## src/rtl/seg7_scan_driver.sv

```systemverilog
// rtl/seg7_scan_driver.sv - multiplexed seven-segment driver with binary-to-BCD/hex conversion
module seg7_scan_driver #(
    parameter int DIGITS      = 4,
    parameter int VAL_WIDTH   = 17,
    parameter int REFRESH_DIV = 262144
) (
    input  logic                 clk_in,
    input  logic                 rst_n_in,
    input  logic [VAL_WIDTH-1:0] val_in,
    input  logic                 val_valid_in,
    input  logic                 hex_mode_in,
    input  logic                 blank_lz_in,
    output logic                 ready_out,
    output logic                 ovf_out,
    output logic [DIGITS-1:0]    an_out,
    output logic [6:0]           seg_out
);

    localparam int NW = 4 * DIGITS;
    localparam int CW = $clog2(VAL_WIDTH + 1);
    localparam int PW = (REFRESH_DIV > 1) ? $clog2(REFRESH_DIV) : 1;
    localparam int IW = (DIGITS > 1) ? $clog2(DIGITS) : 1;

    localparam logic [1:0] S_IDLE   = 2'd0;
    localparam logic [1:0] S_CONV   = 2'd1;
    localparam logic [1:0] S_COMMIT = 2'd2;

    logic [1:0]           state_q, state_d;
    logic [VAL_WIDTH-1:0] shift_q, shift_d;
    logic [NW-1:0]        bcd_q, bcd_d, bcd_adj;
    logic [CW-1:0]        cnt_q, cnt_d;
    logic                 cvt_ovf_q, cvt_ovf_d;
    logic                 cvt_hex_q, cvt_hex_d;
    logic                 cvt_blank_q, cvt_blank_d;
    logic [NW-1:0]        disp_nib_q, disp_nib_d;
    logic                 disp_ovf_q, disp_ovf_d;
    logic                 disp_hex_q, disp_hex_d;
    logic                 disp_blank_q, disp_blank_d;
    logic                 ready_q, ready_d;
    logic [PW-1:0]        presc_q, presc_d;
    logic [IW-1:0]        idx_q, idx_d;
    logic [DIGITS-1:0]    an_q, an_d;
    logic [6:0]           seg_q, seg_d;
    logic [3:0]           cur_nib;
    logic                 upper_zero;

    function automatic logic [6:0] decode(input logic [3:0] n, input logic hx);
        logic [6:0] g;
        case (n)
            4'h0: g = 7'b0000001;
            4'h1: g = 7'b1001111;
            4'h2: g = 7'b0010010;
            4'h3: g = 7'b0000110;
            4'h4: g = 7'b1001100;
            4'h5: g = 7'b0100100;
            4'h6: g = 7'b0100000;
            4'h7: g = 7'b0001111;
            4'h8: g = 7'b0000000;
            4'h9: g = 7'b0000100;
            4'hA: g = 7'b0001000;
            4'hB: g = 7'b1100000;
            4'hC: g = 7'b0110001;
            4'hD: g = 7'b1000010;
            4'hE: g = 7'b0110000;
            default: g = 7'b0111000;
        endcase
        if (!hx && n > 4'd9) begin
            g = 7'b0101010;
        end
        return g;
    endfunction

    // Conversion FSM and display-register commit. In hex mode the add-3 step is
    // skipped, so the same MSB carry-out rule flags latched bits above the
    // displayable nibbles as overflow.
    always_comb begin
        state_d      = state_q;
        shift_d      = shift_q;
        bcd_d        = bcd_q;
        cnt_d        = cnt_q;
        cvt_ovf_d    = cvt_ovf_q;
        cvt_hex_d    = cvt_hex_q;
        cvt_blank_d  = cvt_blank_q;
        disp_nib_d   = disp_nib_q;
        disp_ovf_d   = disp_ovf_q;
        disp_hex_d   = disp_hex_q;
        disp_blank_d = disp_blank_q;
        bcd_adj      = bcd_q;
        if (!cvt_hex_q) begin
            for (int i = 0; i < DIGITS; i++) begin
                if (bcd_q[4*i +: 4] >= 4'd5) begin
                    bcd_adj[4*i +: 4] = bcd_q[4*i +: 4] + 4'd3;
                end
            end
        end
        case (state_q)
            S_IDLE: begin
                if (val_valid_in && ready_q) begin
                    shift_d     = val_in;
                    bcd_d       = '0;
                    cnt_d       = CW'(VAL_WIDTH);
                    cvt_ovf_d   = 1'b0;
                    cvt_hex_d   = hex_mode_in;
                    cvt_blank_d = blank_lz_in;
                    state_d     = S_CONV;
                end
            end
            S_CONV: begin
                {bcd_d, shift_d} = {bcd_adj, shift_q} << 1;
                if (bcd_adj[NW-1]) begin
                    cvt_ovf_d = 1'b1;
                end
                cnt_d = cnt_q - CW'(1);
                if (cnt_q == CW'(1)) begin
                    state_d = S_COMMIT;
                end
            end
            S_COMMIT: begin
                disp_nib_d   = bcd_q;
                disp_ovf_d   = cvt_ovf_q;
                disp_hex_d   = cvt_hex_q;
                disp_blank_d = cvt_blank_q;
                state_d      = S_IDLE;
            end
            default: state_d = S_IDLE;
        endcase
        ready_d = (state_d == S_IDLE);
    end

    // Scan timing and glyph selection. an/seg follow the index held during the
    // previous cycle so every digit, including the first after reset, is lit
    // for exactly REFRESH_DIV cycles; the glyph uses the incoming display
    // register so seg_out and ovf_out switch on the commit edge together.
    always_comb begin
        presc_d = presc_q + PW'(1);
        idx_d   = idx_q;
        if (presc_q == PW'(REFRESH_DIV - 1)) begin
            presc_d = '0;
            idx_d   = (idx_q == '0) ? IW'(DIGITS - 1) : idx_q - IW'(1);
        end
        cur_nib    = 4'd0;
        upper_zero = 1'b1;
        for (int j = 0; j < DIGITS; j++) begin
            if (IW'(j) == idx_q) begin
                cur_nib = disp_nib_d[4*j +: 4];
            end
            if (IW'(j) >= idx_q && disp_nib_d[4*j +: 4] != 4'd0) begin
                upper_zero = 1'b0;
            end
        end
        an_d = ~(DIGITS'(1) << idx_q);
        if (disp_ovf_d) begin
            seg_d = 7'b1111110;
        end else if (disp_blank_d && idx_q != '0 && upper_zero) begin
            seg_d = 7'b1111111;
        end else begin
            seg_d = decode(cur_nib, disp_hex_d);
        end
    end

    // State registers with synchronous active-low reset.
    always_ff @(posedge clk_in) begin
        if (!rst_n_in) begin
            state_q      <= S_IDLE;
            shift_q      <= '0;
            bcd_q        <= '0;
            cnt_q        <= '0;
            cvt_ovf_q    <= 1'b0;
            cvt_hex_q    <= 1'b0;
            cvt_blank_q  <= 1'b0;
            disp_nib_q   <= '0;
            disp_ovf_q   <= 1'b0;
            disp_hex_q   <= 1'b0;
            disp_blank_q <= 1'b0;
            ready_q      <= 1'b0;
            presc_q      <= '0;
            idx_q        <= IW'(DIGITS - 1);
            an_q         <= '1;
            seg_q        <= 7'b1111111;
        end else begin
            state_q      <= state_d;
            shift_q      <= shift_d;
            bcd_q        <= bcd_d;
            cnt_q        <= cnt_d;
            cvt_ovf_q    <= cvt_ovf_d;
            cvt_hex_q    <= cvt_hex_d;
            cvt_blank_q  <= cvt_blank_d;
            disp_nib_q   <= disp_nib_d;
            disp_ovf_q   <= disp_ovf_d;
            disp_hex_q   <= disp_hex_d;
            disp_blank_q <= disp_blank_d;
            ready_q      <= ready_d;
            presc_q      <= presc_d;
            idx_q        <= idx_d;
            an_q         <= an_d;
            seg_q        <= seg_d;
        end
    end

    assign ready_out = ready_q;
    assign ovf_out   = disp_ovf_q;
    assign an_out    = an_q;
    assign seg_out   = seg_q;

endmodule

```

## config.mk

```make
export PLATFORM = ihp-sg13g2
export DESIGN_NAME = seg7_scan_driver
export DESIGN_NICKNAME = d
export VERILOG_FILES = /design/src/rtl/seg7_scan_driver.sv
export SDC_FILE = /design/constraint.sdc
export NUM_CORES = 1
export LEC_CHECK = 0
export ABC_AREA = 1
export BUFFER_PORTS_ARGS = -buffer_cell sg13g2_buf_2
export CELL_PAD_IN_SITES_DETAIL_PLACEMENT = 1
export CELL_PAD_IN_SITES_GLOBAL_PLACEMENT = 1
export CORE_UTILIZATION = 35
export CTS_BUF_LIST = sg13g2_buf_8
export CTS_CLUSTER_DIAMETER = 80
export CTS_CLUSTER_SIZE = 4
export DETAILED_ROUTE_END_ITERATION = 8
export GPL_ROUTABILITY_DRIVEN = 0
export GPL_TIMING_DRIVEN = 1
export PLACE_DENSITY_LB_ADDON = 0.1
export SKIP_LAST_GASP = 1
export SYNTH_ARGS = -nofsm -noshare
export SYNTH_HDL_FRONTEND = slang
export SYNTH_SLANG_ARGS = --single-unit
```

## constraint.sdc

```tcl
create_clock -name clk_in -period 3.9 [get_ports clk_in]
set_input_delay 0.39 -clock clk_in [delete_from_list [all_inputs] [get_ports clk_in]]
set_output_delay 0.39 -clock clk_in [all_outputs]
set_load 0.01 [all_outputs]
```

==> flow_metrics.tcl, run 1 <==
set metrics [dict create \
    status "finished with violations" \
    failing_checks "max-fanout violations" \
    core_util_final_pct 42.5 \
    clock-root-buffer "sg13g2_buf_8" \
    startpoint_type "register" \
    power_density_nw_per_um2 207 \
    dr_total_vias 3495 \
    routed-wl-metal4_um 112 \
    layout_setup_ws_ns 1.72 \
    setup_total_negative_slack_ns 0 \
    path_class "reg -> reg" \
    detailedRoute.firstIterationViolations 151 \
    setup_violations 0 \
    number_of_max_fanout_violations_in_the_final_report 1 \
    layout_worst_path_cycle_share_pct 55.8 \
    r2r-start "presc_q[0]" \
    power.switching_uw 304 \
    drt-metal2-wl_um 8200 \
    core_sq_um 22400 \
    cts-hold-fix-buffers 0 \
    critPathRequiredTime_ns 4.01 \
    power.internal_uw 1670 \
    pin_count_of_the_biggest_net_entering_global_routing 17 \
    drt-total-wl_um 14900 \
    top_level_ports 35 \
    antenna_left 0 \
    synthesized_netlist_cell_count 506 \
    drt-pass1-iter-count 4 \
    synthesis_warning_total 1 \
    dominantRegCellSynth "sg13g2_dfrbpq_1" \
    sequential_share_of_the_synthesized_area_pct 56.7 \
    total_leakage_power_uw 0.780 \
    numCtsBuffers 17 \
    post_cts.resized_instances 0 \
    fin_worst_skew_ns 0.00467 \
    dieWidth_um 187 \
    global_route_total_usage_across_every_layer_pct 6.04 \
    min_period_ns 2.18 \
    timing.final.max_slew_violations 0 \
    distinct_cells_synth 26 \
    floorplan.die_area_sq_um 35100 \
    vias_per_cell 5.34 \
    power.share.switching_pct 15.4 \
    final.fill_count 1586 \
    drive_above_1_share_pct 8.87 \
    antenna-diode-count 0 \
    drt_wl_cell_um 22.8 \
    max_clk_rate_mhz 460 \
    synth_comb_area_leader "simple AND/OR/NAND/NOR gates" \
    tightestPinTransition_ns 0.433 \
    start_util_pct 36.3 \
    totalPowerFinal_uw 1970 \
    unrepaired_setup_endpoints_after_global_routing "false" \
    worst_hold_path_type "reg -> reg" \
    postCtsSetupBuffers 0 \
    clock_latency_on_the_worst_skew_pair_ns 0.24 \
    detail_route.drc_violations 0 \
    post-synth-top-area-cell "sg13g2_dfrbpq_1" \
    total_global_routing_overflow 0 \
    yosys-mux-area-fraction_pct 0.670 \
    layout_net_count 676 \
    worst_setup_path_end_kind "register" \
    synth_largest_type_area_fraction_pct 56.7 \
    tritoncts_num_sinks 94 \
    irDropWorstVdd_mv 5.96 \
    worst_slack_placed_ns 1.69 \
    clock_tree_from_tritoncts "done" \
    final_hold_viol_count 0 \
    dr_wl_metal3_um 6620 \
    detailedPlacementHpwl_um 11700 \
    ys_ff_latch 94 \
    synth_xor_xnor_area_share_pct 1.97 \
    placement_rows 39 \
    synth.area.top_cells "sg13g2_dfrbpq_1 (57%), sg13g2_nand2_1 (6.1%), sg13g2_nor2_1 (5.2%)" \
    floorplan.tapcells 0 \
    critPathMaxFanout 8 \
    synthSimpleGateAreaFrac_pct 21.6 \
    critical_path_arrival_ns 2.29 \
    post_synth_instance_area_sq_um 8120 \
    slew_headroom_pct 82.7 \
    route.top_layer_used "Metal4" \
    clock_tree.htree_level_count 4 \
    grt_pass1_vias 3858 \
    min-delay-start "bcd_q[6]" \
    syn-mean-instance-area_sq_um 16.0 \
    p_clk_share_pct 28.3 \
    grt_first_pass_wirelength_um 24500 \
    cts.path.max_buffers 2 \
    port-buffer-count 34 \
    startpoint "presc_q[0]" \
    synth-compound-area-share_pct 13.3 \
    timing.max_cap.violations 0 \
    area_growth_syn_to_layout_pct 17.1 \
    seq_power_share_pct 67.6 \
    power.share.combinational_pct 4.0 \
    initial_antenna_violation_count 0 \
    clkTransAtPathRegs_ns 0.03 \
    fp.dieH_um 187 \
]
==> worst max-delay path, cell delays in order (launching register included) <==
cell,delay (ns)
sg13g2_dfrbpq_1,0.21
sg13g2_nand2_2,0.08
sg13g2_nor3_2,0.12
sg13g2_nand4_1,0.22
sg13g2_nor3_2,0.17
sg13g2_nand3_1,0.19
sg13g2_nor3_2,0.15
sg13g2_nand3_1,0.16
sg13g2_nor3_2,0.19
sg13g2_nand2_2,0.11
sg13g2_nand2_2,0.05
sg13g2_buf_1,0.15
sg13g2_buf_1,0.19
sg13g2_nor2_1,0.06
==> routing by layer <==
metal	vias to the layer above	global-route usage, %
Metal1	1952	-
Metal2	1527	15.5
Metal4	0	0.0503
Metal5	-	0
Metal3	16	9.33
==> stage by stage <==
| stage | instances | instance area (sq um) | hold slack (ns) |
|---|---|---|---|
| 2_1_floorplan | 599 | 8790 | 0.268 |
| 3_3_place_gp | 635 | 9100 | 0.283 |
| 3_5_place_dp | 635 | 9100 | 0.286 |
| 4_1_cts | 654 | 9510 | 0.296 |
| 5_1_grt | 654 | 9510 | 0.322 |
| 6_report | 654 | 9510 | 0.296 |
==> synthesized netlist by cell type, types with 9 or more instances <==
cell	number
sg13g2_a21oi_1	41
sg13g2_xnor2_1	9
sg13g2_inv_1	53
sg13g2_nand2b_1	11
sg13g2_nand3_1	25
sg13g2_nand2_1	68
sg13g2_dfrbpq_1	94
sg13g2_buf_1	19
sg13g2_a22oi_1	24
sg13g2_and2_1	16
sg13g2_o21ai_1	42
sg13g2_nor2_1	58
==> cells by family (layout without fill, tap and decap cells) <==
group | count (synthesis) | count (layout)
multiplexers | 3 | 3
other | 1 | 94
AO/OA/AOI/OAI | 112 | 112
AND/OR/NAND/NOR | 211 | 211
buffers and inverters | 74 | 129
flip-flops | 94 | 94
XOR/XNOR | 11 | 11
==> power groups by stage <==
stage                     logic [uW]  registers [uW]  clock network (uW)
final                           79.8            1330                 558
after global routing            92.9            1330                 613
after CTS                       79.8            1330                 578
after detailed placement        79.6            1340                   0
after global placement          78.3            1340                   0
after floorplan                 50.3            1340                   0
==> sequential cells by signal, indices dropped and copies added, names as in the netlist <==
| name | count |
|---|---|
| presc_q | 18 |
| shift_q | 17 |
| bcd_q | 16 |
| disp_nib_q | 16 |
| seg_out | 7 |
| cnt_q | 5 |
| an_out | 4 |
| idx_q | 2 |
| state_q | 2 |
| cvt_blank_q | 1 |
| cvt_hex_q | 1 |
| cvt_ovf_q | 1 |
| disp_blank_q | 1 |
| disp_hex_q | 1 |
| ovf_out | 1 |
| ready_out | 1 |
==> layout by cell type, fill, tap and decap left out, types with 8 or more instances in the layout <==
cell,synthesis,final
sg13g2_nand3_1,25,25
sg13g2_nor2_1,58,58
sg13g2_buf_1,19,23
sg13g2_xnor2_1,9,9
sg13g2_and2_1,16,16
sg13g2_inv_1,53,55
sg13g2_dfrbpq_1,94,94
sg13g2_a21oi_1,41,41
sg13g2_nand2b_1,11,11
sg13g2_nand2_1,68,68
sg13g2_buf_8,1,17
sg13g2_buf_2,1,34
sg13g2_tiehi,1,94
sg13g2_o21ai_1,42,42
sg13g2_nor3_1,8,8
sg13g2_a22oi_1,24,24
==> cell type report <==
type	instances	area (sq um)	share of cell area, %
multi-input combinational	337	3050	32.0
tie	94	682	7.17
inverter	53	288	3.03
timing repair buffer	57	475	5.00
clock inverter	2	10.9	0.114
sequential	94	4600	48.4
clock buffer	17	401	4.22
==> final timing paths <==
check | end | slack, ns | cells after the start
worst min-delay path | bcd_q[6] | 0.30 | 2
worst min register to register | bcd_q[6] | 0.30 | 2
worst max-delay path | presc_q[4] | 1.72 | 13
worst max register to register | presc_q[4] | 1.72 | 13
Power figures use the tool's default switching activity.
==> run 2, diff against run 1 <==
==> constraint.sdc (replaced) <==
create_clock -name clk_in -period 2.15 [get_ports clk_in]
set_input_delay 0.215 -clock clk_in [delete_from_list [all_inputs] [get_ports clk_in]]
set_output_delay 0.215 -clock clk_in [all_outputs]
set_load 0.01 [all_outputs]
==> flow_metrics.tcl, run 2 (synthesized netlist as in run 1, its figures left out) <==
set metrics [dict create \
    critPathMaxFanout 7 \
    setup_total_negative_slack_ns 0 \
    fin_worst_skew_ns 0.00260 \
    core_sq_um 22400 \
    number_of_max_fanout_violations_in_the_final_report 1 \
    largest_register_ffs 18 \
    worst_reg2reg_path_depth 13 \
    tightestPinTransition_ns 0.328 \
    path_class "reg -> reg" \
    layout_setup_ws_ns 0.190 \
    layout_top_registers "presc_q: 18 flops, shift_q: 17 flops" \
    numCtsBuffers 17 \
    path_common_cell "sg13g2_nor3_2" \
    clkTransAtPathRegs_ns 0.03 \
    worstPathCellList "nand2_2, nor3_2, nand4_1, buf_2, nor3_2, nand3_1, nor3_2, nand3_1, nor3_2, nand2_2, nand2_2, buf_1, nor2_1" \
    power_density_nw_per_um2 371 \
    fp.dieH_um 187 \
    pin_count_of_the_biggest_net_entering_global_routing 17 \
    drt_wl_cell_um 22.5 \
    dieWidth_um 187 \
    top_level_ports 35 \
    startpoint "presc_q[0]" \
    hold_ws_ns 0.174 \
    cts-hold-fix-buffers 0 \
    worst_hold_path_type "in -> reg" \
    layout_net_count 686 \
    r2r-start "presc_q[0]" \
    timing.final.max_slew_violations 0 \
    floorplan.tapcells 0 \
    min_delay_path_depth 3 \
    setup_violations 0 \
    layout.cells.most_common_list "sg13g2_dfrbpq_1 (94), sg13g2_tiehi (94), sg13g2_nand2_1 (68)" \
    clock-root-buffer "sg13g2_buf_8" \
    dp.cells 639 \
    drt-pass1-iter-count 4 \
    detailedPlacementHpwl_um 11700 \
    slew_headroom_pct 86.9 \
    critical_path_arrival_ns 2.07 \
    start_util_pct 36.3 \
    grt_pass1_vias 3856 \
    antenna-diode-count 0 \
    detail_route.drc_violations 0 \
    vias_per_cell 5.44 \
    layout_worst_path_cycle_share_pct 91.2 \
    final_hold_viol_count 0 \
    irDropWorstVdd_mv 3.01 \
    finalNonFillerCells 664 \
    min-delay-start "val_in[9]" \
    antenna_left 0 \
    clock_latency_on_the_worst_skew_pair_ns 0.23 \
    startpoint_type "register" \
    critPathRequiredTime_ns 2.26 \
    cts.path.max_buffers 2 \
    max_clk_rate_mhz 510 \
    placement_rows 39 \
    crit_path_top_delay_cell "sg13g2_dfrbpq_1" \
    failing_checks "max-fanout violations" \
    status "finished with violations" \
    clock_tree.htree_level_count 4 \
    global_route_total_usage_across_every_layer_pct 5.91 \
    timing.max_cap.violations 0 \
    initial_antenna_violation_count 0 \
    detailedRoute.firstIterationViolations 160 \
    port-buffer-count 34 \
    worst_slack_placed_ns 0.108 \
    clock_tree_from_tritoncts "done" \
    floorplan.die_area_sq_um 35100 \
    cpPeakStageDelay_ns 0.21 \
    drive_above_1_share_pct 9.34 \
    tritoncts_num_sinks 94 \
    worst_setup_path_end_kind "register" \
    drt-total-wl_um 14900 \
    final.fill_count 1565 \
    top_register "presc_q" \
    total_global_routing_overflow 0 \
    area_growth_syn_to_layout_pct 18.3 \
    min_period_ns 1.96 \
    dr_total_vias 3614 \
    grt_first_pass_wirelength_um 23900 \
    total_leakage_power_uw 0.777 \
]
## run 2: worst max-delay path, delay by kind of cell, from the launching register on
kind | cells | cell delay (ns)
AND/OR/NAND/NOR | 11 | 1.36
flip-flops | 1 | 0.21
buffers and inverters | 2 | 0.26
## run 2: worst paths after layout
check                 to  slack [ns]
max          presc_q[11]        0.19
min           shift_q[9]        0.17
max reg2reg  presc_q[11]        0.19
min reg2reg     bcd_q[6]        0.29
## run 2: power breakdown
| group | internal (uW) | switching (uW) |
|---|---|---|
| Combinational | 44.5 | 100 |
| Sequential | 2400 | 16.4 |
| Clock | 578 | 422 |
| Total | 3020 | 539 |
## run 2: per-layer routing
| metal | routed length (um) | track usage [%] | share of wire, % |
|---|---|---|---|
| Metal5 | 3 | 0 | 0.020 |
| Metal4 | 140 | 0 | 0.94 |
| Metal3 | 6720 | 9.59 | 45 |
| Metal2 | 8060 | 14.6 | 54 |
## run 2: area by class of cell
type	count	area, sq um	area share, %
sequential	94	4600	47.9
tie	94	682	7.10
clock inverter	2	10.9	0.113
inverter	53	288	3.00
timing repair buffer	67	570	5.93
multi-input combinational	337	3050	31.7
clock buffer	17	401	4.17
## run 2: metrics by stage
| step | utilization (%) | area (sq um) | total power (uW) |
|---|---|---|---|
| final | 43.0 | 9610 | 3560 |
| after global routing | 43.0 | 9610 | 3690 |
| after CTS | 42.7 | 9560 | 3600 |
| after detailed placement | 40.9 | 9150 | 2580 |
| after global placement | 40.9 | 9150 | 2580 |
| after floorplan | - | 8790 | 2520 |
## run 2: repair_timing
action                     4_1_cts  5_1_grt
setup endpoints to repair        0       15
setup buffers                    0        6
gates resized for setup          0        1
==> run 3, diff against run 2 <==
--- a/config.mk
+++ b/config.mk
@@ -16,6 +16,8 @@
 export DETAILED_ROUTE_END_ITERATION = 8
 export GPL_ROUTABILITY_DRIVEN = 0
 export GPL_TIMING_DRIVEN = 1
+export HOLD_SLACK_MARGIN = 0.05
+export MAX_ROUTING_LAYER = Metal4
 export PLACE_DENSITY_LB_ADDON = 0.1
 export SKIP_LAST_GASP = 1
 export SYNTH_ARGS = -nofsm -noshare
==> flow_metrics.tcl, run 3 (synthesized netlist as in run 1, its figures left out) <==
set metrics [dict create \
    irDropWorstVdd_mv 3.01 \
    clock_tree.htree_level_count 4 \
    critPathMaxFanout 7 \
    grt_first_pass_wirelength_um 24000 \
    layout.cell_area.non_filler_sq_um 9610 \
    critPathRequiredTime_ns 2.27 \
    finalNonFillerCells 664 \
    drt-metal2-wl_um 8150 \
    core_util_final_pct 43.0 \
    floorplan.tapcells 0 \
    worst_slack_placed_ns 0.108 \
    clkTransAtPathRegs_ns 0.03 \
    power.share.switching_pct 15.2 \
    min_period_ns 1.96 \
    core_sq_um 22400 \
    antenna-diode-count 0 \
    numCtsBuffers 17 \
    setup_violations 0 \
    global_route_total_usage_across_every_layer_pct 8.19 \
    worstPathCellList "nand2_2, nor3_2, nand4_1, buf_2, nor3_2, nand3_1, nor3_2, nand3_1, nor3_2, nand2_2, nand2_2, buf_1, nor2_1" \
    worst_hold_path_type "in -> reg" \
    top_level_ports 35 \
    drt-total-wl_um 15000 \
    tritoncts_num_sinks 94 \
    final_hold_viol_count 0 \
    cts.path.max_buffers 2 \
    vias_per_cell 5.47 \
    clock-root-buffer "sg13g2_buf_8" \
    layout_net_count 686 \
    layout_setup_ws_ns 0.191 \
    worst_reg2reg_path_depth 13 \
    fp.dieH_um 187 \
    dr_wl_metal3_um 6690 \
    drive_above_1_share_pct 9.34 \
    drt-pass1-iter-count 4 \
    drt_wl_cell_um 22.5 \
    total_leakage_power_uw 0.777 \
    timing.final.max_slew_violations 0 \
    largest_register_ffs 18 \
    crit_path_top_delay_cell "sg13g2_dfrbpq_1" \
    initial_antenna_violation_count 0 \
    dr_total_vias 3631 \
    p_clk_share_pct 28.1 \
    dieWidth_um 187 \
    layout.cells.most_common_list "sg13g2_dfrbpq_1 (94), sg13g2_tiehi (94), sg13g2_nand2_1 (68)" \
    power.internal_uw 3020 \
    dpl-instance-area_sq_um 9150 \
    dp.cells 639 \
    fin_worst_skew_ns 0.00292 \
    antenna_left 0 \
    path_class "reg -> reg" \
    total_global_routing_overflow 0 \
    clock_tree_from_tritoncts "done" \
    timing.max_cap.violations 0 \
    failing_checks "max-fanout violations" \
    detailedPlacementHpwl_um 11700 \
    tightestPinTransition_ns 0.343 \
    start_util_pct 36.3 \
    number_of_max_fanout_violations_in_the_final_report 1 \
    layout_top_registers "presc_q: 18 flops, shift_q: 17 flops" \
    port-buffer-count 34 \
    routed-wl-metal4_um 109 \
    placement_rows 39 \
    seq_power_share_pct 67.8 \
    power_density_nw_per_um2 371 \
    slew_headroom_pct 86.3 \
    critical_path_arrival_ns 2.07 \
    worst_setup_path_end_kind "register" \
    power.switching_uw 541 \
    area_growth_syn_to_layout_pct 18.3 \
    detail_route.drc_violations 0 \
    startpoint_type "register" \
    path_common_cell "sg13g2_nor3_2" \
    final.fill_count 1565 \
    detailedRoute.firstIterationViolations 178 \
    cts-hold-fix-buffers 0 \
    min_delay_path_depth 3 \
    clock_latency_on_the_worst_skew_pair_ns 0.23 \
    status "finished with violations" \
    top_register "presc_q" \
    pin_count_of_the_biggest_net_entering_global_routing 17 \
    max_clk_rate_mhz 511 \
    power.share.combinational_pct 4.1 \
    layout_worst_path_cycle_share_pct 91.1 \
    cpPeakStageDelay_ns 0.21 \
    grt_pass1_vias 3906 \
    floorplan.die_area_sq_um 35100 \
]
==> run 3: cell counts in the layout (fill, tap and decap cells not counted) <==
No cell type changed its count.
==> run 3: final timing paths <==
kind,slack (ns),to,startpoint
worst min register to register,0.29,bcd_q[6],bcd_q[6]
worst max-delay path,0.19,presc_q[11],presc_q[0]
worst max register to register,0.19,presc_q[11],presc_q[0]
worst min-delay path,0.17,shift_q[9],val_in[9]
==> run 3: area by class of cell <==
type	instances	area (sq um)	share of cell area, %
Multi-Input combinational cell	337	3050	31.7
Timing Repair Buffer	67	570	5.93
Inverter	53	288	3.00
Tie cell	94	682	7.10
Sequential cell	94	4600	47.9
Clock buffer	17	401	4.17
Clock inverter	2	10.9	0.113
==> run 3: worst max-delay path: cells and delay by family (launching register included) <==
kind	cells	cell delay, ns
DFF	1	0.21
buffers and inverters	2	0.26
and+or+nand+nor	11	1.36
==> run 3: layer usage <==
layer	vias to the layer above	share of wire (%)	GRT usage [%]
Metal1	1969	-	-
Metal2	1637	55	14.5
Metal3	25	45	9.61
Metal4	0	0.73	0
Metal5	-	0	-
==> run 3: timing repair <==
action | 4_1_cts | 5_1_grt
endpoints found under the hold margin | 0 | 0
setup buffers | 0 | 6
endpoints found under the setup margin | 0 | 15
gates resized for setup | 0 | 1
==> run 3: stage by stage <==
step	power, uW	setup TNS, ns	hold WS [ns]
floorplan	2520	0	0.268
global placement	2580	0	0.278
detailed placement	2580	0	0.281
CTS	3600	0	0.155
global route	3690	-0.0333	0.153
finish	3560	0	0.173
==> run 3: power by group through the flow <==
stage	Clock, uW	Sequential [uW]	Combinational (uW)
floorplan	0	2430	91.1
global placement	0	2440	143
detailed placement	0	2440	145
CTS	1040	2420	146
global route	1100	2420	168
finish	1000	2420	145
